`src/rtl/counter_sweep_ctrl_pkg.sv`:
```
// Shared types and constants for the counter sweep sequencer.
package counter_ctrl_pkg;

    localparam int unsigned DEF_W     = 32'd8;
    localparam int unsigned DEF_R     = 32'd4;
    localparam int unsigned DEF_DWELL = 32'd2;

    typedef enum logic [2:0] {
        ST_IDLE   = 3'd0,
        ST_UP     = 3'd1,
        ST_DWELL  = 3'd2,
        ST_DOWN   = 3'd3,
        ST_FINISH = 3'd4
    } state_e;

    // A zero dwell still needs a one-bit counter so the register exists.
    function automatic int unsigned dwell_cnt_w(input int unsigned dwell);
        dwell_cnt_w = (dwell < 32'd1) ? 32'd1 : $clog2(dwell + 32'd1);
    endfunction

endpackage

```
`src/rtl/counter_sweep_ctrl_if.sv`:
```
// Control/status bundle between the sweep sequencer and its controller.
// COUNTER_SWEEP_PAUSE_EN adds the PAUSE request line.
interface counter_sweep_ctrl_if
    import counter_ctrl_pkg::*;
#(
    parameter int unsigned W = DEF_W,
    parameter int unsigned R = DEF_R
);
    logic         START;
    logic         STOP;
    logic [W-1:0] LIMIT;
    logic [R-1:0] REPEATS;
`ifdef COUNTER_SWEEP_PAUSE_EN
    logic         PAUSE;
`endif
    logic [W-1:0] Y;
    logic         BUSY;
    logic         DIR_OUT;
    logic         DONE;

`ifdef COUNTER_SWEEP_PAUSE_EN
    modport master (output START, STOP, LIMIT, REPEATS, PAUSE,
                    input  Y, BUSY, DIR_OUT, DONE);
    modport slave  (input  START, STOP, LIMIT, REPEATS, PAUSE,
                    output Y, BUSY, DIR_OUT, DONE);
`else
    modport master (output START, STOP, LIMIT, REPEATS,
                    input  Y, BUSY, DIR_OUT, DONE);
    modport slave  (input  START, STOP, LIMIT, REPEATS,
                    output Y, BUSY, DIR_OUT, DONE);
`endif
endinterface

```
`src/rtl/counter_sweep_ctrl_counter.sv`:
```
// Up/down counter that saturates at both ends instead of wrapping.
module updown_bound_counter
    import counter_ctrl_pkg::*;
#(
    parameter int unsigned W = DEF_W
) (
    input  logic         CLK,
    input  logic         N_RESET,
    input  logic         EN,
    input  logic         DIR,
    input  logic         CLR,
    output logic [W-1:0] Y
);
    localparam logic [W-1:0] Y_MAX = {W{1'b1}};

    logic [W-1:0] r_y;

    // Count register: CLR wins, DIR=1 counts down, ends hold.
    always_ff @(posedge CLK or negedge N_RESET) begin
        if (!N_RESET) begin
            r_y <= {W{1'b0}};
        end else if (CLR) begin
            r_y <= {W{1'b0}};
        end else if (EN && DIR && (r_y != {W{1'b0}})) begin
            r_y <= r_y - W'(1);
        end else if (EN && !DIR && (r_y != Y_MAX)) begin
            r_y <= r_y + W'(1);
        end else begin
            r_y <= r_y;
        end
    end

    assign Y = r_y;

endmodule

```
`src/rtl/counter_sweep_ctrl.sv`:
```
// Triangle-sweep sequencer driving a bounded up/down counter.
// COUNTER_SWEEP_PAUSE_EN enables the PAUSE freeze input.
module counter_sweep_ctrl
    import counter_ctrl_pkg::*;
#(
    parameter int unsigned W     = DEF_W,
    parameter int unsigned R     = DEF_R,
    parameter int unsigned DWELL = DEF_DWELL
) (
    input  logic                 CLK,
    input  logic                 N_RESET,
    counter_sweep_ctrl_if.slave  bus
);
    localparam int unsigned      DW_W       = dwell_cnt_w(DWELL);
    localparam logic [DW_W-1:0]  DWELL_LAST = (DWELL > 32'd0) ? DW_W'(DWELL - 32'd1) : {DW_W{1'b0}};
    localparam logic [R-1:0]     SWEEP_MAX  = {R{1'b1}};

    state_e          r_state;
    logic [W-1:0]    r_lim;
    logic [R-1:0]    r_rep;
    logic [R-1:0]    r_sweep;
    logic [DW_W-1:0] r_dwell;
    logic            r_stop;
    logic            r_busy;
    logic            r_dir;
    logic            r_done;

    logic [W-1:0]    w_y;
    logic            w_en;
    logic            w_dir;
    logic            w_clr;
    logic            w_pause;
    logic            w_stop_seen;
    logic            w_at_top;
    logic            w_at_bottom;
    logic [R-1:0]    w_sweep_nx;
    logic            w_run_end;

`ifdef COUNTER_SWEEP_PAUSE_EN
    assign w_pause = bus.PAUSE;
`else
    assign w_pause = 1'b0;
`endif

    updown_bound_counter #(.W(W)) u_cnt (
        .CLK     (CLK),
        .N_RESET (N_RESET),
        .EN      (w_en),
        .DIR     (w_dir),
        .CLR     (w_clr),
        .Y       (w_y)
    );

    // Counter controls and end-of-ramp / end-of-run decisions.
    always_comb begin
        w_stop_seen = r_stop | bus.STOP;
        w_at_top    = ((w_y + W'(1)) == r_lim);
        w_at_bottom = (w_y <= W'(1));
        w_sweep_nx  = (r_sweep == SWEEP_MAX) ? r_sweep : (r_sweep + R'(1));
        w_run_end   = w_stop_seen | ((r_rep != {R{1'b0}}) & (w_sweep_nx == r_rep));
        w_en        = 1'b0;
        w_dir       = 1'b0;
        w_clr       = 1'b0;
        case (r_state)
            ST_IDLE: w_clr = bus.START & ~bus.STOP;
            // A STOP in UP turns the sweep around without taking the step.
            ST_UP:   w_en  = ~bus.STOP & ~w_pause;
            ST_DOWN: begin
                w_en  = ~w_pause;
                w_dir = 1'b1;
            end
            default: w_en = 1'b0;
        endcase
    end

    // Sequencer state and registered status outputs.
    always_ff @(posedge CLK or negedge N_RESET) begin
        if (!N_RESET) begin
            r_state <= ST_IDLE;
            r_lim   <= {W{1'b0}};
            r_rep   <= {R{1'b0}};
            r_sweep <= {R{1'b0}};
            r_dwell <= {DW_W{1'b0}};
            r_stop  <= 1'b0;
            r_busy  <= 1'b0;
            r_dir   <= 1'b0;
            r_done  <= 1'b0;
        end else begin
            case (r_state)
                ST_IDLE: begin
                    r_done <= 1'b0;
                    if (bus.START && !bus.STOP) begin
                        r_lim   <= bus.LIMIT;
                        r_rep   <= bus.REPEATS;
                        r_sweep <= {R{1'b0}};
                        r_stop  <= 1'b0;
                        if (bus.LIMIT == {W{1'b0}}) begin
                            r_state <= ST_FINISH;
                            r_done  <= 1'b1;
                        end else begin
                            r_state <= ST_UP;
                            r_busy  <= 1'b1;
                        end
                    end
                end
                ST_UP: begin
                    if (bus.STOP) begin
                        r_state <= ST_DOWN;
                        r_dir   <= 1'b1;
                        r_stop  <= 1'b1;
                    end else if (!w_pause && w_at_top) begin
                        if (DWELL == 32'd0) begin
                            r_state <= ST_DOWN;
                            r_dir   <= 1'b1;
                        end else begin
                            r_state <= ST_DWELL;
                            r_dwell <= {DW_W{1'b0}};
                        end
                    end
                end
                ST_DWELL: begin
                    if (bus.STOP) begin
                        r_state <= ST_DOWN;
                        r_dir   <= 1'b1;
                        r_stop  <= 1'b1;
                    end else if (!w_pause) begin
                        if (r_dwell == DWELL_LAST) begin
                            r_state <= ST_DOWN;
                            r_dir   <= 1'b1;
                        end else begin
                            r_dwell <= r_dwell + DW_W'(1);
                        end
                    end
                end
                ST_DOWN: begin
                    if (bus.STOP) begin
                        r_stop <= 1'b1;
                    end
                    if (!w_pause && w_at_bottom) begin
                        r_sweep <= w_sweep_nx;
                        r_dir   <= 1'b0;
                        if (w_run_end) begin
                            r_state <= ST_FINISH;
                            r_busy  <= 1'b0;
                            r_done  <= 1'b1;
                        end else begin
                            r_state <= ST_UP;
                        end
                    end
                end
                ST_FINISH: begin
                    r_state <= ST_IDLE;
                    r_done  <= 1'b0;
                end
                default: begin
                    r_state <= ST_IDLE;
                    r_busy  <= 1'b0;
                    r_dir   <= 1'b0;
                    r_done  <= 1'b0;
                end
            endcase
        end
    end

    assign bus.Y       = w_y;
    assign bus.BUSY    = r_busy;
    assign bus.DIR_OUT = r_dir;
    assign bus.DONE    = r_done;

endmodule

```
`src/flat_wrapper.sv`:
```
// flat-port wrapper written by rule: the top's interface ports become plain ports
module counter_sweep_ctrl_flat import counter_ctrl_pkg::*;
#(
    parameter int unsigned W     = DEF_W,
    parameter int unsigned R     = DEF_R,
    parameter int unsigned DWELL = DEF_DWELL
)
  (CLK, N_RESET, bus_START, bus_STOP, bus_LIMIT, bus_REPEATS, bus_Y, bus_BUSY, bus_DIR_OUT, bus_DONE);
  counter_sweep_ctrl_if #(.W(W), .R(R)) bus_i ();
  input  logic CLK;
  input  logic N_RESET;
  input wire logic [$bits(bus_i.START)-1:0] bus_START;
  input wire logic [$bits(bus_i.STOP)-1:0] bus_STOP;
  input wire logic [$bits(bus_i.LIMIT)-1:0] bus_LIMIT;
  input wire logic [$bits(bus_i.REPEATS)-1:0] bus_REPEATS;
  output wire logic [$bits(bus_i.Y)-1:0] bus_Y;
  output wire logic [$bits(bus_i.BUSY)-1:0] bus_BUSY;
  output wire logic [$bits(bus_i.DIR_OUT)-1:0] bus_DIR_OUT;
  output wire logic [$bits(bus_i.DONE)-1:0] bus_DONE;
  assign bus_i.START = bus_START;
  assign bus_i.STOP = bus_STOP;
  assign bus_i.LIMIT = bus_LIMIT;
  assign bus_i.REPEATS = bus_REPEATS;
  assign bus_Y = bus_i.Y;
  assign bus_BUSY = bus_i.BUSY;
  assign bus_DIR_OUT = bus_i.DIR_OUT;
  assign bus_DONE = bus_i.DONE;
  counter_sweep_ctrl #(.W(W), .R(R), .DWELL(DWELL)) u_core (.CLK(CLK), .N_RESET(N_RESET), .bus(bus_i));
endmodule
```
`config.mk`:
```
export PLATFORM = asap7
export DESIGN_NAME = counter_sweep_ctrl_flat
export DESIGN_NICKNAME = d
export VERILOG_FILES = /design/src/rtl/counter_sweep_ctrl_pkg.sv /design/src/rtl/counter_sweep_ctrl_if.sv /design/src/rtl/counter_sweep_ctrl_counter.sv /design/src/rtl/counter_sweep_ctrl.sv /design/src/flat_wrapper.sv
export SDC_FILE = /design/constraint.sdc
export NUM_CORES = 1
export LEC_CHECK = 0
export ABC_AREA = 1
export BUFFER_PORTS_ARGS = -buffer_cell BUFx2_ASAP7_75t_R
export CORE_ASPECT_RATIO = 0.6
export CORE_MARGIN = 3
export CORE_UTILIZATION = 54
export CORNER = TC
export CTS_CLUSTER_DIAMETER = 15
export DETAILED_ROUTE_END_ITERATION = 8
export PLACE_DENSITY_LB_ADDON = 0.2
export SYNTH_ARGS = -nofsm -noshare
export SYNTH_HDL_FRONTEND = slang
export SYNTH_SLANG_ARGS = --single-unit
export TNS_END_PERCENT = 100
```
`constraint.sdc`:
```
# times in ps, capacitances in fF
create_clock -name CLK -period 280 [get_ports CLK]
set_input_delay 14 -clock CLK [delete_from_list [all_inputs] [get_ports CLK]]
set_output_delay 14 -clock CLK [all_outputs]
set_load 2 [all_outputs]
```
==> results.sh, run 1 <==
export IMPL_rsz0062_at_grt="true"
export IMPL_crit_path_end_kind="flip-flop"
export IMPL_cts_sinks=33
export IMPL_antenna_cells=0
export IMPL_syn_area_um2=37.38
export IMPL_hold_viol=0
export IMPL_wirelength_um=842
export IMPL_seq_area_frac_synth=0.3346
export IMPL_clock_latency_ps=56
export IMPL_setup_ws_ps=-23.59
export IMPL_slew_viol_final=0
export IMPL_layout_commonest_cell="INVx1"
export IMPL_ys_flop_type="DFFASRHQNx1"
export IMPL_layout_cells_most_common_list="51 x INVx1, 47 x BUFx2, 45 x BUFx3"
export IMPL_grt_overflow_total=0
export IMPL_p_per_area_mw_per_mm2=24990
export IMPL_initialDrtViolationCount=53
export IMPL_place_ws_ps=-19.69
export IMPL_drive_above_1_share=0.3682
export IMPL_drcViolationCount=0
export IMPL_path_clk_slew_ps=22
export IMPL_clk_path_buf_depth=2
export IMPL_coreArea_um2=63.51
export IMPL_io_pins=27
export IMPL_num_rows=22
export IMPL_synth_seq_cells=33
export IMPL_cts_tree="done"
export IMPL_fmax_mhz=3294
export IMPL_p_leak_nw=36.55
export IMPL_die_w_um=16.74
export IMPL_start_util=0.5886
export IMPL_cts_buffers=5
export IMPL_reg2reg_slack_ps=-24
export IMPL_placedCellCount=433
export IMPL_outcome="finished with violations"
export IMPL_post_route_min_period_ps=303.6
export IMPL_ir_worst_vdd_mv=13.24
export IMPL_htree_levels=2
export IMPL_cp_required_ps=318
export IMPL_relSlewSlack=0.7102
export IMPL_ys_warnings_count=1
export IMPL_postRouteAntennaNets=0
export IMPL_violations="negative setup slack"
export IMPL_utilization=0.7555
export IMPL_stdcell_count=465
export IMPL_worst_pin_slew_ps=92.72
export IMPL_first_global_vias=2766
export IMPL_start_kind="flip-flop"
export IMPL_clockRootBuffer="BUFx4"
export IMPL_hold_path_class="in -> reg"
export IMPL_critPathKind="reg -> reg"
export IMPL_setup_viol=13
export IMPL_io_buffers=26
export IMPL_num_nets_final=436
export IMPL_num_fill_cells=349
export IMPL_syn_inst=296
export IMPL_dr_pass1_iters=3
export IMPL_clock_skew_ps=3.456
export IMPL_grt_pass1_wl_um=1344
export IMPL_die_h_um=12.45
export IMPL_syn_area_per_cell_um2=0.1263
export IMPL_area_growth_pct=28.35
export IMPL_critical_path_arrival_ps=342
export IMPL_synth_cell_types=32
export IMPL_wl_per_cell_um=1.811
export IMPL_viasPerCell=6.516
export IMPL_holdWs_ps=4.437
export IMPL_place_congestion=0.5510
export IMPL_crit_path_max_fanout=6
export IMPL_via_count=3030
export IMPL_dp_hpwl_um=675.9
export IMPL_synthArstFlopShare=1.000
export IMPL_maxCapViolations=0
export IMPL_grt_use_total=0.04960
export IMPL_grt_max_degree=19
export IMPL_finalCritPeriodShare=1.084
export IMPL_die_area_um2=208.3
## path summary, 6_finish.rpt
path                                      to              start  cells past startpoint
max in group asynchronous    u_core.r_lim[4]            N_RESET                      5
min                            u_core.r_stop           bus_STOP                      3
min reg2reg                  u_core.bus.BUSY    u_core.bus.BUSY                      3
max reg2reg                u_core.r_dwell[1]  u_core.u_cnt.Y[1]                      8
min in group asynchronous  u_core.u_cnt.Y[2]            N_RESET                      4
max                        u_core.r_dwell[1]  u_core.u_cnt.Y[1]                      8
## cells by family (layout without fill, tap and decap cells)
kind of cell	Yosys count	in the layout	synth area share
buffers and inverters	63	156	0.08385
other	1	33	0.001170
xor gates and xnor gates	16	16	0.07020
AOI/OAI and AO/OA	73	73	0.2098
DFF	33	33	0.3346
and+or+nand+nor	110	110	0.3003
## per-layer routing
metal	track usage	wire, um	vias to the layer above
M7	0	0	-
M1	-	-	1161
M3	0.09080	378	213
M4	0.02198	125	27
M2	0.1173	310	1627
M6	0	0	0
M5	0.01094	27	2
## flip-flops by register name (all words and copies together), names as in the netlist, 2 cells and up
signal,flops
u_core.r_sweep,4
u_core.r_lim,8
u_core.r_state,3
u_core.u_cnt.Y,8
u_core.r_dwell,2
u_core.r_rep,4
## layout make-up
cell class | instances | area, um2 | share of cell area
Multi-Input combinational cell | 199 | 21.96 | 0.4576
Clock buffer | 7 | 0.6561 | 0.01367
Inverter | 56 | 2.537 | 0.05287
Tie cell | 33 | 1.443 | 0.03008
Sequential cell | 33 | 12.51 | 0.2607
Tap cell | 44 | 1.283 | 0.02674
Clock inverter | 1 | 0.08748 | 0.001823
Timing Repair Buffer | 92 | 7.509 | 0.1565
## timing repair
item,in CTS,in global routing
hold buffers,19,0
endpoints found under the hold margin,46,0
setup buffers,3,2
gates resized for setup,1,5
pin swaps,15,5
setup endpoints to repair,12,18
gates cloned,0,0
## stage by stage
| step | cell area [um2] | power, mW | TNS, ps |
|---|---|---|---|
| floorplan | 38.81 | 0.8905 | -278.3 |
| global placement | 45.15 | 1.068 | -64.09 |
| detailed placement | 45.15 | 1.078 | -105.2 |
| CTS | 47.65 | 1.181 | -120.3 |
| global route | 47.98 | 1.247 | -295.3 |
| finish | 47.98 | 1.199 | -130.0 |
## worst max-delay path, cell delays in order (launching register included)
cell         delay (ps)
DFFASRHQNx1          69
NOR2x2               32
NAND3x2              35
XOR2x1               41
XOR2x1               30
NAND3x1              18
OAI21x1              25
NAND3x1              18
NAND2x2              15
## where the power goes
group | internal (mW) | switching [mW] | total (mW) | leakage (nW)
clock | 0.0410 | 0.0498 | 0.0908 | 0.836
sequential | 0.215 | 0.0496 | 0.264 | 5.40
combinational | 0.398 | 0.446 | 0.844 | 30.3
total | 0.653 | 0.545 | 1.20 | 36.5
## cells in the mapped netlist, drive strengths merged, types with 4 or more instances
library cell | count | area (um2)
OA21 | 5 | 0.5103
OR3 | 5 | 0.4374
DFFASRHQN | 33 | 12.51
OAI21 | 18 | 2.100
AO22 | 4 | 0.5686
AND3 | 22 | 1.939
NAND2 | 19 | 1.837
AND2 | 13 | 1.137
XOR2 | 13 | 2.143
BUF | 7 | 0.6269
NAND3 | 9 | 1.575
AOI21 | 13 | 1.516
INV | 56 | 2.508
NOR3 | 4 | 0.6415
AO21 | 27 | 2.362
NOR2 | 35 | 3.353
Power figures use the tool's default switching activity.
==> run 2: changes to the inputs <==
--- a/config.mk
+++ b/config.mk
@@ -9,12 +9,14 @@
 export BUFFER_PORTS_ARGS = -buffer_cell BUFx2_ASAP7_75t_R
 export CORE_ASPECT_RATIO = 0.6
 export CORE_MARGIN = 3
-export CORE_UTILIZATION = 54
+export CORE_UTILIZATION = 55
 export CORNER = TC
 export CTS_CLUSTER_DIAMETER = 15
 export DETAILED_ROUTE_END_ITERATION = 8
 export PLACE_DENSITY_LB_ADDON = 0.2
 export SYNTH_ARGS = -nofsm -noshare
 export SYNTH_HDL_FRONTEND = slang
+export SYNTH_HIERARCHICAL = 1
+export SYNTH_MINIMUM_KEEP_SIZE = 0
 export SYNTH_SLANG_ARGS = --single-unit
 export TNS_END_PERCENT = 100
==> run 2 against run 1 <==
Against the previous run:
- the run still ends with negative setup slack unresolved
- global-route usage up 0.60 points
- fmax down 13%
- critical path type unchanged
- die area up 7.9%
- worst hold slack worse by 3.6 ps
==> results.sh, run 2 <==
export IMPL_via_count=3602
export IMPL_critPathKind="reg -> reg"
export IMPL_die_w_um=17.46
export IMPL_rsz0062_at_grt="true"
export IMPL_synth_compound_area_frac=0.2149
export IMPL_grt_use_m2=0.1354
export IMPL_initialDrtViolationCount=34
export IMPL_synth_cell_types=31
export IMPL_clk_path_buf_depth=2
export IMPL_utilization=0.7883
export IMPL_worst_pin_slew_ps=155.4
export IMPL_synthSimpleGateAreaFrac=0.3087
export IMPL_postRouteAntennaNets=0
export IMPL_hold_viol=0
export IMPL_setup_ws_ps=-69.07
export IMPL_p_switching_mw=0.6813
export IMPL_cts_sinks=33
export IMPL_drcViolationCount=0
export IMPL_grt_max_degree=32
export IMPL_ys_warnings_count=34
export IMPL_start_util=0.5873
export IMPL_finalCritPeriodShare=1.247
export IMPL_start_kind="flip-flop"
export IMPL_coreArea_um2=73.83
export IMPL_place_congestion=0.5778
export IMPL_die_area_um2=224.9
export IMPL_seq_area_frac_synth=0.2885
export IMPL_outcome="finished with violations"
export IMPL_p_leak_nw=48.09
export IMPL_wl_per_cell_um=1.874
export IMPL_maxCapViolations=0
export IMPL_die_h_um=12.88
export IMPL_violations="negative setup slack"
export IMPL_grt_pass1_wl_um=1598
export IMPL_syn_area_per_cell_um2=0.1228
export IMPL_post_route_min_period_ps=349.1
export IMPL_num_rows=24
export IMPL_grt_busiest_layer="M2"
export IMPL_p_clk_frac=0.065
export IMPL_drive_above_1_share=0.4185
export IMPL_crit_path_end_kind="flip-flop"
export IMPL_first_global_vias=3194
export IMPL_crit_path_max_fanout=4
export IMPL_area_growth_pct=34.23
export IMPL_grt_use_total=0.05563
export IMPL_relSlewSlack=0.5144
export IMPL_ir_worst_vdd_mv=5.839
export IMPL_io_pins=27
export IMPL_power_share_switching=0.4605
export IMPL_viasPerCell=6.467
export IMPL_io_buffers=26
export IMPL_layout_cells_most_common_list="67 x BUFx3, 55 x INVx1, 48 x BUFx2"
export IMPL_clock_skew_ps=3.788
export IMPL_clock_latency_ps=56
export IMPL_seqPwrFrac=0.177
export IMPL_critical_path_arrival_ps=387
export IMPL_wl_m3_um=459
export IMPL_setup_viol=13
export IMPL_synthArstFlopShare=1.000
export IMPL_num_nets_final=525
export IMPL_yosys_area_share_adder=0.003026
export IMPL_layout_commonest_cell="BUFx3"
export IMPL_dr_wl_m4_um=152
export IMPL_slew_viol_final=0
export IMPL_p_comb_frac=0.758
export IMPL_synth_top_area_share=0.2885
export IMPL_synthXorXnorAreaFrac=0.1009
export IMPL_p_int_mw=0.7982
export IMPL_path_clk_slew_ps=22
export IMPL_holdWs_ps=0.8134
export IMPL_dp_hpwl_um=801.4
export IMPL_syn_area_um2=43.36
export IMPL_clockRootBuffer="BUFx4"
export IMPL_synth_top_cell_by_area="DFFASRHQNx1"
export IMPL_ys_flop_type="DFFASRHQNx1"
export IMPL_synth_most_common_cell="INVx1"
export IMPL_grt_overflow_total=0
export IMPL_synth_common_cells="65 x INVx1, 42 x NAND2x1, 33 x DFFASRHQNx1"
export IMPL_cts_buffers=5
export IMPL_synthTopCellsByArea="DFFASRHQNx1 29%, NAND2x1 8.5%, OAI21x1 7.8%, XOR2x2 7.4%, INVx1 6.6%"
export IMPL_synth_seq_cells=33
export IMPL_use_m4=0.02597
export IMPL_dr_pass1_iters=4
export IMPL_wirelength_um=1044
export IMPL_synth_comb_area_leader="simple AND/OR/NAND/NOR gates"
export IMPL_cts_tree="done"
export IMPL_fmax_mhz=2865
export IMPL_routedLengthm2_um=408
export IMPL_syn_inst=353
export IMPL_htree_levels=2
export IMPL_cp_required_ps=318
export IMPL_hold_path_class="in -> reg"
export IMPL_p_per_area_mw_per_mm2=25420
export IMPL_antenna_cells=0
export IMPL_grtUsagem3=0.09841
run 2: cell types whose count changed in the layout (fill, tap and decap cells not counted), moves of 5 or more:
cell and change:
NAND2x1 +26, AOI21x1 +9, AND3x1 -8, XOR2x2 +11
AO22x1 +5, OAI21x1 +11, BUFx6f +7, AO21x1 -10
BUFx3 +22, INVx2 +7, NOR2x1 -5
run 2: per-stage QoR:
step / total power, mW / instance area [um2] / setup TNS (ps) / setup slack (ps) / instances
finish: 1.480 / 58.20 / -573.1 / -69.07 / 557
global placement: 1.243 / 52.28 / -523.8 / -55.83 / 506
floorplan: 1.017 / 44.82 / -958.7 / -107.1 / 384
CTS: 1.420 / 56.64 / -506.4 / -61.35 / 545
detailed placement: 1.258 / 52.28 / -620.2 / -65.00 / 506
global route: 1.533 / 58.20 / -697.0 / -76.15 / 557
run 2: worst max-delay path: stages, from the launching register on:
cell	delay, ps
DFFASRHQNx1	68
INVx1	18
AND3x1	30
BUFx3	24
AND2x4	23
OAI21x1	18
BUFx6f	26
AOI21x1	16
BUFx3	21
OAI21x1	12
OAI21x1	19
AOI21x1	16
AND2x2	24
OAI21x1	13
run 2: worst paths after layout:
check                                    from                  to  slack, ps  depth (start not counted)
max                         u_core/r_state[1]   u_core/u_cnt/Y[5]        -69                         13
max in group asynchronous             N_RESET   u_core/u_cnt/Y[0]        193                          4
min                                  bus_STOP       u_core/r_stop        0.8                          3
min reg2reg                u_core/bus.DIR_OUT  u_core/bus.DIR_OUT         70                          3
max reg2reg                 u_core/r_state[1]   u_core/u_cnt/Y[5]        -69                         13
min in group asynchronous             N_RESET   u_core/u_cnt/Y[3]         10                          3
run 2: final cells by class:
class	count	area, um2
clock buffers	7	0.7582
fillers	382	15.63
inverters	67	3.120
multi-input cells	245	28.26
flip-flops and latches	33	12.51
well taps	48	1.400
tie cells	33	1.443
repair buffers	124	10.72
run 2: cells by family after synthesis:
logic type,after synthesis
flops,33
other cells,2
simple gates,133
buf+inv,73
compound gates,84
fa+ha+maj,1
xor+xnor,27
run 2: power groups by stage:
| stage | registers [mW] | clock network (mW) | logic [mW] |
|---|---|---|---|
| final | 0.262 | 0.0961 | 1.12 |
| after global routing | 0.266 | 0.0999 | 1.17 |
| after CTS | 0.262 | 0.0954 | 1.06 |
| after detailed placement | 0.264 | 0 | 0.993 |
| after global placement | 0.263 | 0 | 0.979 |
| after floorplan | 0.260 | 0 | 0.758 |
run 2: timing repair:
item                       CTS  global route
hold buffers                21             0
pin swaps                   15            32
resized for setup           16            13
hold endpoints to repair    46             0
setup buffers               11            13
setup endpoints to repair   15            16
run 2: per-layer routing:
| layer | vias to the layer above | share of wire |
|---|---|---|
| M4 | 21 | 0.15 |
| M3 | 246 | 0.44 |
| M7 | - | 0 |
| M1 | 1391 | - |
| M6 | 0 | 0 |
| M5 | 0 | 0.022 |
| M2 | 1944 | 0.39 |
==> run 3: changes to the inputs <==
--- a/config.mk
+++ b/config.mk
@@ -9,7 +9,7 @@
 export BUFFER_PORTS_ARGS = -buffer_cell BUFx2_ASAP7_75t_R
 export CORE_ASPECT_RATIO = 0.6
 export CORE_MARGIN = 3
-export CORE_UTILIZATION = 55
+export CORE_UTILIZATION = 40
 export CORNER = TC
 export CTS_CLUSTER_DIAMETER = 15
 export DETAILED_ROUTE_END_ITERATION = 8
==> run 3 against run 2 <==
Against the previous run:
- sequential cell count unchanged
- critical path type unchanged
- cell count up 2.0%
- power is essentially flat
- largest cell class unchanged
- via count shrank 2.5%
- combinational power barely moved
- register-to-register slack improved by 3 ps
- clock skew up 0.20 ps
- first-iteration DRC count increased by 74%
- core utilization down 21 points
- setup slack better by 3.3 ps
- the flow still finishes with violations (negative setup slack)
- worst hold slack improved by 4.0 ps
- sequential power barely moved
==> results.sh, run 3 (synthesis results as in run 2) <==
export IMPL_outcome="finished with violations"
export IMPL_violations="negative setup slack"
export IMPL_crit_path_end_kind="flip-flop"
export IMPL_die_h_um=14.07
export IMPL_p_per_area_mw_per_mm2=25250
export IMPL_critical_path_arrival_ps=385
export IMPL_layout_commonest_cell="BUFx3"
export IMPL_postRouteAntennaNets=0
export IMPL_cts_buffers=5
export IMPL_path_clk_slew_ps=22
export IMPL_clock_skew_ps=3.985
export IMPL_first_global_vias=3131
export IMPL_drive_above_1_share=0.4199
export IMPL_grt_max_degree=31
export IMPL_crit_buf_inv=1
export IMPL_dr_pass1_iters=2
export IMPL_worst_pin_slew_ps=144.7
export IMPL_layout_cells_most_common_list="68 x BUFx3, 55 x INVx1, 48 x BUFx2"
export IMPL_cts_sinks=33
export IMPL_dp_hpwl_um=822.4
export IMPL_post_route_min_period_ps=345.8
export IMPL_slew_viol_final=0
export IMPL_cp_top_family="simple AND/OR/NAND/NOR gates"
export IMPL_grt_use_total=0.04521
export IMPL_clockRootBuffer="BUFx4"
export IMPL_power_share_switching=0.4521
export IMPL_stdcell_count=568
export IMPL_htree_levels=2
export IMPL_p_leak_nw=48.61
export IMPL_drcViolationCount=0
export IMPL_utilization=0.5782
export IMPL_cp_required_ps=320
export IMPL_coreArea_um2=101.2
export IMPL_die_area_um2=273.4
export IMPL_via_count=3513
export IMPL_setup_ws_ps=-65.80
export IMPL_num_nets_final=527
export IMPL_dpl_cell_area_um2=53.13
export IMPL_finalCritPeriodShare=1.235
export IMPL_rsz0062_at_grt="true"
export IMPL_crit_slowest_cell="DFFASRHQNx1"
export IMPL_maxCapViolations=0
export IMPL_io_pins=27
export IMPL_num_rows=28
export IMPL_final_area_um2=58.54
export IMPL_clk_path_buf_depth=2
export IMPL_cts_tree="done"
export IMPL_p_comb_frac=0.743
export IMPL_die_w_um=19.44
export IMPL_p_switching_mw=0.6683
export IMPL_crit_path_max_fanout=7
export IMPL_io_buffers=26
export IMPL_seqPwrFrac=0.177
export IMPL_relSlewSlack=0.5477
export IMPL_start_util=0.4283
export IMPL_fmax_mhz=2892
export IMPL_area_growth_pct=35.00
export IMPL_p_int_mw=0.8099
export IMPL_grt_overflow_total=0
export IMPL_hold_viol=0
export IMPL_initialDrtViolationCount=59
export IMPL_start_kind="flip-flop"
export IMPL_ir_worst_vdd_mv=5.965
export IMPL_grt_pass1_wl_um=1580
export IMPL_antenna_cells=0
export IMPL_p_clk_frac=0.080
export IMPL_reg2reg_slack_ps=-66
export IMPL_setup_tns_ps=-549.3
export IMPL_wl_per_cell_um=1.794
export IMPL_critPathKind="reg -> reg"
export IMPL_placedCellCount=521
export IMPL_hold_path_class="in -> reg"
export IMPL_place_congestion=0.5667
export IMPL_clock_latency_ps=57
export IMPL_crit_path_cell_trace="INVx1 -> AND3x1 -> AO21x1 -> AND2x4 -> OAI21x1 -> NAND2x2 -> XOR2x2 -> NAND3x1 -> NAND2x1 -> XOR2x2 -> OAI21x1"
export IMPL_setup_viol=15
export IMPL_viasPerCell=6.185
export IMPL_wirelength_um=1019
export IMPL_place_ws_ps=-62.72
export IMPL_crit_path_max_incr_delay_ps=67
==> run 3: cell count changes in the layout (fill, tap and decap cells not counted), sizes merged <==
cell  delta
BUF      +3
==> run 3: layout make-up <==
class	count	area [um2]
flip-flops and latches	33	12.51
well taps	56	1.633
multi-input cells	245	27.88
clock buffers	8	0.9914
fillers	552	42.70
tie cells	33	1.443
inverters	67	3.135
repair buffers	126	10.95
==> run 3: worst paths after layout <==
check,to,start,depth (start not counted)
worst max-delay path,u_core/u_cnt/Y[4],u_core/r_state[1],11
worst min-delay path,u_core/r_rep[3],bus_REPEATS[3],4
worst max register to register,u_core/u_cnt/Y[4],u_core/r_state[1],11
worst min register to register,u_core/bus.DIR_OUT,u_core/bus.DIR_OUT,3
max in group asynchronous,u_core/bus.DIR_OUT,N_RESET,4
min in group asynchronous,u_core/r_stop,N_RESET,3
==> run 3: worst min-delay path: stages <==
cell	delay, ps
BUFx2	15
BUFx2	17
AND3x1	14
AO21x1	17
==> run 3: what timing repair did <==
| item | CTS | global route |
|---|---|---|
| hold buffers | 21 | 0 |
| hold endpoints to repair | 46 | 0 |
| setup endpoints to repair | 15 | 19 |
| resized for setup | 13 | 19 |
| gates cloned | 0 | 0 |
| pin swaps | 11 | 27 |
| setup buffers | 8 | 10 |
==> run 3: through the flow <==
stage	power, mW	hold slack (ps)
floorplan	1.017	-7.163
global placement	1.259	39.90
detailed placement	1.266	40.61
CTS	1.433	3.679
global route	1.539	3.044
finish	1.478	4.812
==> run 3: power groups by stage <==
| stage | clock network (mW) | logic [mW] | registers [mW] |
|---|---|---|---|
| 6_report | 0.118 | 1.10 | 0.261 |
| 5_1_grt | 0.125 | 1.15 | 0.266 |
| 4_1_cts | 0.120 | 1.05 | 0.260 |
| 3_5_place_dp | 0 | 1.00 | 0.263 |
| 3_3_place_gp | 0 | 0.997 | 0.262 |
| 2_1_floorplan | 0 | 0.758 | 0.260 |
==> run 3: routing by layer <==
layer,global-route usage,wire length (um)
M6,0,0
M4,0.01719,120
M7,0,0
M3,0.07413,415
M2,0.1191,464
M5,0.009343,19
